### src/rtl/hazard_scheduler.sv
// Sequencing controller for the 5-stage MIPS pipeline: tracks in-flight register
// writes, stalls on RAW/load-use hazards and flushes on jumps and taken branches.
module hazard_scheduler #(
   parameter bit FORWARDING = 1'b1,
   parameter int CNT_W      = 16
) (
   input  logic             clk,
   input  logic             reset,
   input  logic             id_valid,
   input  logic [5:0]       id_opcode,
   input  logic [4:0]       id_rs,
   input  logic [4:0]       id_rt,
   input  logic [4:0]       id_rd,
   input  logic             ex_branch_taken,
   input  logic             mem_busy,
   output logic             pc_en,
   output logic             ifid_en,
   output logic             ifid_flush,
   output logic             idex_bubble,
   output logic             exmem_en,
   output logic             memwb_en,
   output logic [CNT_W-1:0] stall_cnt,
   output logic [CNT_W-1:0] flush_cnt
);

   localparam logic [5:0] OP_RTYPE = 6'b000000;
   localparam logic [5:0] OP_LW    = 6'b100011;
   localparam logic [5:0] OP_SW    = 6'b101011;
   localparam logic [5:0] OP_BEQ   = 6'b000100;
   localparam logic [5:0] OP_J     = 6'b000010;
   localparam logic [5:0] OP_JAL   = 6'b000011;
   localparam logic [5:0] OP_ADDI  = 6'b001000;
   localparam logic [5:0] OP_ORI   = 6'b001101;

   typedef struct packed {
      logic       valid;
      logic [4:0] dest;
      logic       is_load;
   } slot_t;

   logic             use_rs, use_rt, is_load, is_jump;
   logic [4:0]       dest;
   slot_t            ex_q, ex_d;
   logic             mem_valid_q;
   logic [4:0]       mem_dest_q;
   logic             ex_hit, mem_hit, hazard, stall, jump;
   logic [CNT_W-1:0] stall_cnt_q, stall_cnt_d;
   logic [CNT_W-1:0] flush_cnt_q, flush_cnt_d;

   // NOTE: every combinational output gets a default first, so no path can infer a latch.
   always_comb begin
      use_rs  = 1'b0;
      use_rt  = 1'b0;
      is_load = 1'b0;
      is_jump = 1'b0;
      dest    = 5'd0;
      case (id_opcode)
         OP_RTYPE: begin
            use_rs = 1'b1;
            use_rt = 1'b1;
            dest   = id_rd;
         end
         OP_LW: begin
            use_rs  = 1'b1;
            dest    = id_rt;
            is_load = 1'b1;
         end
         OP_SW, OP_BEQ: begin
            use_rs = 1'b1;
            use_rt = 1'b1;
         end
         OP_J:   is_jump = 1'b1;
         OP_JAL: begin
            is_jump = 1'b1;
            dest    = 5'd31;
         end
         OP_ADDI, OP_ORI: begin
            use_rs = 1'b1;
            dest   = id_rt;
         end
         default: ;
      endcase
   end

   // The WB write lands in the first half-cycle, so only EX and MEM need tracking.
   assign ex_hit  = ex_q.valid && (ex_q.dest != 5'd0) &&
                    ((use_rs && (ex_q.dest == id_rs)) || (use_rt && (ex_q.dest == id_rt)));
   assign mem_hit = mem_valid_q && (mem_dest_q != 5'd0) &&
                    ((use_rs && (mem_dest_q == id_rs)) || (use_rt && (mem_dest_q == id_rt)));
   assign hazard  = FORWARDING ? (ex_hit && ex_q.is_load) : (ex_hit || mem_hit);
   assign stall   = id_valid && hazard && !ex_branch_taken;
   assign jump    = id_valid && is_jump;

   always_comb begin
      pc_en       = 1'b1;
      ifid_en     = 1'b1;
      exmem_en    = 1'b1;
      memwb_en    = 1'b1;
      ifid_flush  = 1'b0;
      idex_bubble = 1'b0;
      if (reset) begin
         pc_en       = 1'b0;
         ifid_en     = 1'b0;
         exmem_en    = 1'b0;
         memwb_en    = 1'b0;
         ifid_flush  = 1'b1;
         idex_bubble = 1'b1;
      end else if (mem_busy) begin
         pc_en    = 1'b0;
         ifid_en  = 1'b0;
         exmem_en = 1'b0;
         memwb_en = 1'b0;
      end else if (ex_branch_taken) begin
         ifid_flush  = 1'b1;
         idex_bubble = 1'b1;
      end else if (stall) begin
         pc_en       = 1'b0;
         ifid_en     = 1'b0;
         idex_bubble = 1'b1;
      end else if (jump) begin
         ifid_flush = 1'b1;
      end
   end

   always_comb begin
      stall_cnt_d = stall_cnt_q;
      flush_cnt_d = flush_cnt_q;
      ex_d        = '{valid: id_valid, dest: dest, is_load: is_load};
      if (ex_branch_taken || stall) ex_d = '0;
      if (ex_branch_taken || (!stall && jump)) begin
         if (flush_cnt_q != '1) flush_cnt_d = flush_cnt_q + CNT_W'(1);
      end else if (stall) begin
         if (stall_cnt_q != '1) stall_cnt_d = stall_cnt_q + CNT_W'(1);
      end
   end

   // NOTE: state registers use non-blocking assignments so all slots shift on the same edge.
   always_ff @(posedge clk or posedge reset) begin
      if (reset) begin
         ex_q        <= '0;
         mem_valid_q <= 1'b0;
         mem_dest_q  <= 5'd0;
         stall_cnt_q <= '0;
         flush_cnt_q <= '0;
      end else if (!mem_busy) begin
         ex_q        <= ex_d;
         mem_valid_q <= ex_q.valid;
         mem_dest_q  <= ex_q.dest;
         stall_cnt_q <= stall_cnt_d;
         flush_cnt_q <= flush_cnt_d;
      end
   end

   assign stall_cnt = stall_cnt_q;
   assign flush_cnt = flush_cnt_q;

endmodule

### config.mk
export PLATFORM = ihp-sg13g2
export DESIGN_NAME = hazard_scheduler
export DESIGN_NICKNAME = d
export VERILOG_FILES = /design/src/rtl/hazard_scheduler.sv
export SDC_FILE = /design/constraint.sdc
export NUM_CORES = 1
export LEC_CHECK = 0
export BUFFER_PORTS_ARGS = -buffer_cell sg13g2_buf_2
export CELL_PAD_IN_SITES_DETAIL_PLACEMENT = 2
export CELL_PAD_IN_SITES_GLOBAL_PLACEMENT = 2
export CORE_MARGIN = 24
export CORE_UTILIZATION = 34
export CTS_CLUSTER_DIAMETER = 200
export CTS_CLUSTER_SIZE = 8
export DETAILED_ROUTE_END_ITERATION = 10
export GPL_TIMING_DRIVEN = 0
export PLACE_DENSITY_LB_ADDON = 0.12
export SYNTH_ARGS = -nofsm -noshare
export SYNTH_HDL_FRONTEND = slang
export SYNTH_SLANG_ARGS = --single-unit
### constraint.sdc
create_clock -name clk -period 1.7 [get_ports clk]
set_input_delay 0.34 -clock clk [delete_from_list [all_inputs] [get_ports clk]]
set_output_delay 0.34 -clock clk [all_outputs]
set_load 0.02 [all_outputs]
==> qor.yml <==
regToRegSetupSlack_ns: 0.14
diodes: 0
num_vias: 1962
ys_types: 29
io_pins: 64
hold_violations: 0
synth_ff_type: "dfrbpq_1"
power.density_mw_per_mm2: 417
r2r_end: "stall_cnt[14]"
grt_max_degree: 9
drv_fanout: 0
ir_worst_vdd_mv: 4.74
crit_fanout: 4
core_area_sq_mm: 0.0110
worst_r2r_path_depth: 9
cts_buffer_depth: 2
layout_min_cycle_time_ns: 1.65
synth_seq_cells: 39
start_util_pct: 36.0
gp_congestion: 0.539
tightest_slew_ns: 0.378
p_sw_uw: 400
synth.most_common_cell: "dfrbpq_1"
synth_top_area_share_pct: 48.3
crit_required_ns: 1.36
io_buffer_count: 63
setup_violations: 0
grtUsageTotal_pct: 5.55
ys_warn_count: 1
syn_area_sq_mm: 0.00396
r2r_start: "ex_q[3]"
die_y_um: 156
grt_pass1_vias: 2215
synth_cells: 237
synth_nets: 263
n_tap_cell: 0
leakagePower_nw: 396
die-area_sq_mm: 0.0243
dp_cells: 310
min_to: "flush_cnt[4]"
outcome: "completed"
postCtsHoldBufs: 0
hold_path_depth: 1
post-place-ws_ns: -0.195
routed_via_density: 5.95
timing.final.ws_setup_ns: 0.0535
p_total_mw: 2.03
clkLatencyLatePin_ns: 0.23
cts_buffers: 9
worstPathArrival_ns: 1.31
synth.largest_area_cell: "dfrbpq_1"
fmax_mhz: 607
synth_commonest_cells: "dfrbpq_1, nand2_1, xor2_1, xnor2_1"
final_cells: 330
critPathCaptureType: "output port"
fin_crit_sh_pct: 96.9
cts_root_buffer: "buf_4"
clkPwrFrac_pct: 20.5
synth_area_per_cell_sq_um: 16.7
swShare_pct: 19.7
grt_first_pass_wirelength_um: 14900
post_drt_wl_per_cell_um: 30.1
drtPass1Iterations: 4
internal-power_mw: 1.63
ys_seq_area_share_pct: 48.3
rsz0062_at_grt: "yes"
grt_overflow: 0
clk_pin_slew_ns: 0.05
syn2layout_area_growth_pct: 22.8
seq_power_share_pct: 67.3
drc: 0
cts_tree: "done"
min_path_type: "reg2reg"
max-slew-margin-rel_pct: 84.9
start_kind: "flop"
hpwl_um: 7790
fin_nets: 357
cts_sinks: 39
critical_path_class: "reg2out"
clock_skew_ns: 0.00756
drive_gt1_share_pct: 27.0
hold_start: "flush_cnt[4]"
totalWireLength_um: 9920
antenna_found_initial: 0
fp.dieW_um: 156
htreeDepth: 3
slew_violations: 0
final_antenna_net_count: 0
drt_iter0_drc: 75
rows: 27
maxCapViolCount: 0
p_comb_share_pct: 12.2
synthTopCellsByArea: "dfrbpq_1, xor2_1, xnor2_1"
==> critical path, stage by stage (launching register included) <==
cell      delay (ns)
dfrbpq_2        0.21
buf_1           0.08
nor4_2          0.18
a21oi_2         0.09
o21ai_1         0.05
buf_2           0.10
or2_1           0.10
and2_1          0.11
buf_2           0.09
buf_8           0.07
==> power groups by stage <==
| stage | Sequential, mW | Clock [mW] | Combinational [mW] |
|---|---|---|---|
| floorplan | 1.41 | 0 | 0.0966 |
| global placement | 1.38 | 0 | 0.239 |
| detailed placement | 1.38 | 0 | 0.249 |
| CTS | 1.37 | 0.427 | 0.254 |
| global route | 1.37 | 0.467 | 0.273 |
| finish | 1.37 | 0.415 | 0.248 |
==> final cells by class <==
cell class              count  area [sq um]
clock inverters             1          5.44
flip-flops and latches     39          1920
inverters                  12          65.3
plain buffers               6          49.0
fillers                   733          6110
repair buffers             86           753
clock buffers               9           131
multi-input cells         177          1940
==> per-layer routing <==
| layer | wire length (um) | vias up | track usage, % |
|---|---|---|---|
| Metal5 | 0 | - | 0 |
| Metal4 | 78 | 0 | 0 |
| Metal2 | 5250 | 906 | 13.3 |
| Metal1 | - | 1040 | - |
| Metal3 | 4590 | 16 | 9.34 |
==> logic make-up (layout without fill, tap and decap cells) <==
group                  count (synthesis)  count (layout)  synth area share [%]
flip-flops                            39              39                  48.3
AO/OA/AOI/OAI                         29              29                  7.65
AND/OR/NAND/NOR                      107             107                  24.9
XOR/XNOR                              35              35                  12.8
multiplexers                           6               6                  2.75
buffers and inverters                 21             114                  3.53
==> cells in the final DEF (no fill, tap or decap), types with 5 or more instances in the layout <==
master	count
xnor2_1	17
a21o_1	6
buf_4	9
a22oi_1	7
xor2_1	18
dfrbpq_1	34
nand2b_1	5
nand2_1	26
dfrbpq_2	5
o21ai_1	10
nor4_1	11
nand3_1	11
buf_1	26
inv_1	13
and2_1	5
nor3_1	11
mux2_1	6
nand4_1	10
buf_2	65
nor2_1	11
==> timing repair <==
item,4_1_cts,5_1_grt
setup endpoints to repair,3,13
pin swaps,5,9
gates resized for setup,11,5
setup buffers,5,8
endpoints found under the hold margin,0,0
==> flip-flops by register name, indices dropped and copies added, names as in the netlist <==
name	count
ex_q	7
stall_cnt	16
flush_cnt	16
==> stage by stage <==
stage	hold WS (ns)	util [%]	setup TNS [ns]	instance area (sq um)
2_1_floorplan	0.260	-	0	3960
3_3_place_gp	0.270	41.3	-1.13	4530
3_5_place_dp	0.282	41.9	-1.20	4600
4_1_cts	0.295	43.8	-0.0616	4800
5_1_grt	0.302	44.3	-0.141	4860
6_report	0.294	44.3	0	4860
==> worst max path at each step <==
stage                       from           to  slack [ns]  depth (start not counted)
global placement           reset  idex_bubble       -0.29                          4
CTS                      ex_q[5]        pc_en       -0.04                          9
finish                   ex_q[2]        pc_en        0.05                          9
detailed placement  id_opcode[0]        pc_en       -0.20                         11
global route             ex_q[2]        pc_en       -0.07                          8
floorplan           id_opcode[0]        pc_en        0.04                          9
Note: power is estimated with default switching activity, not from simulation.
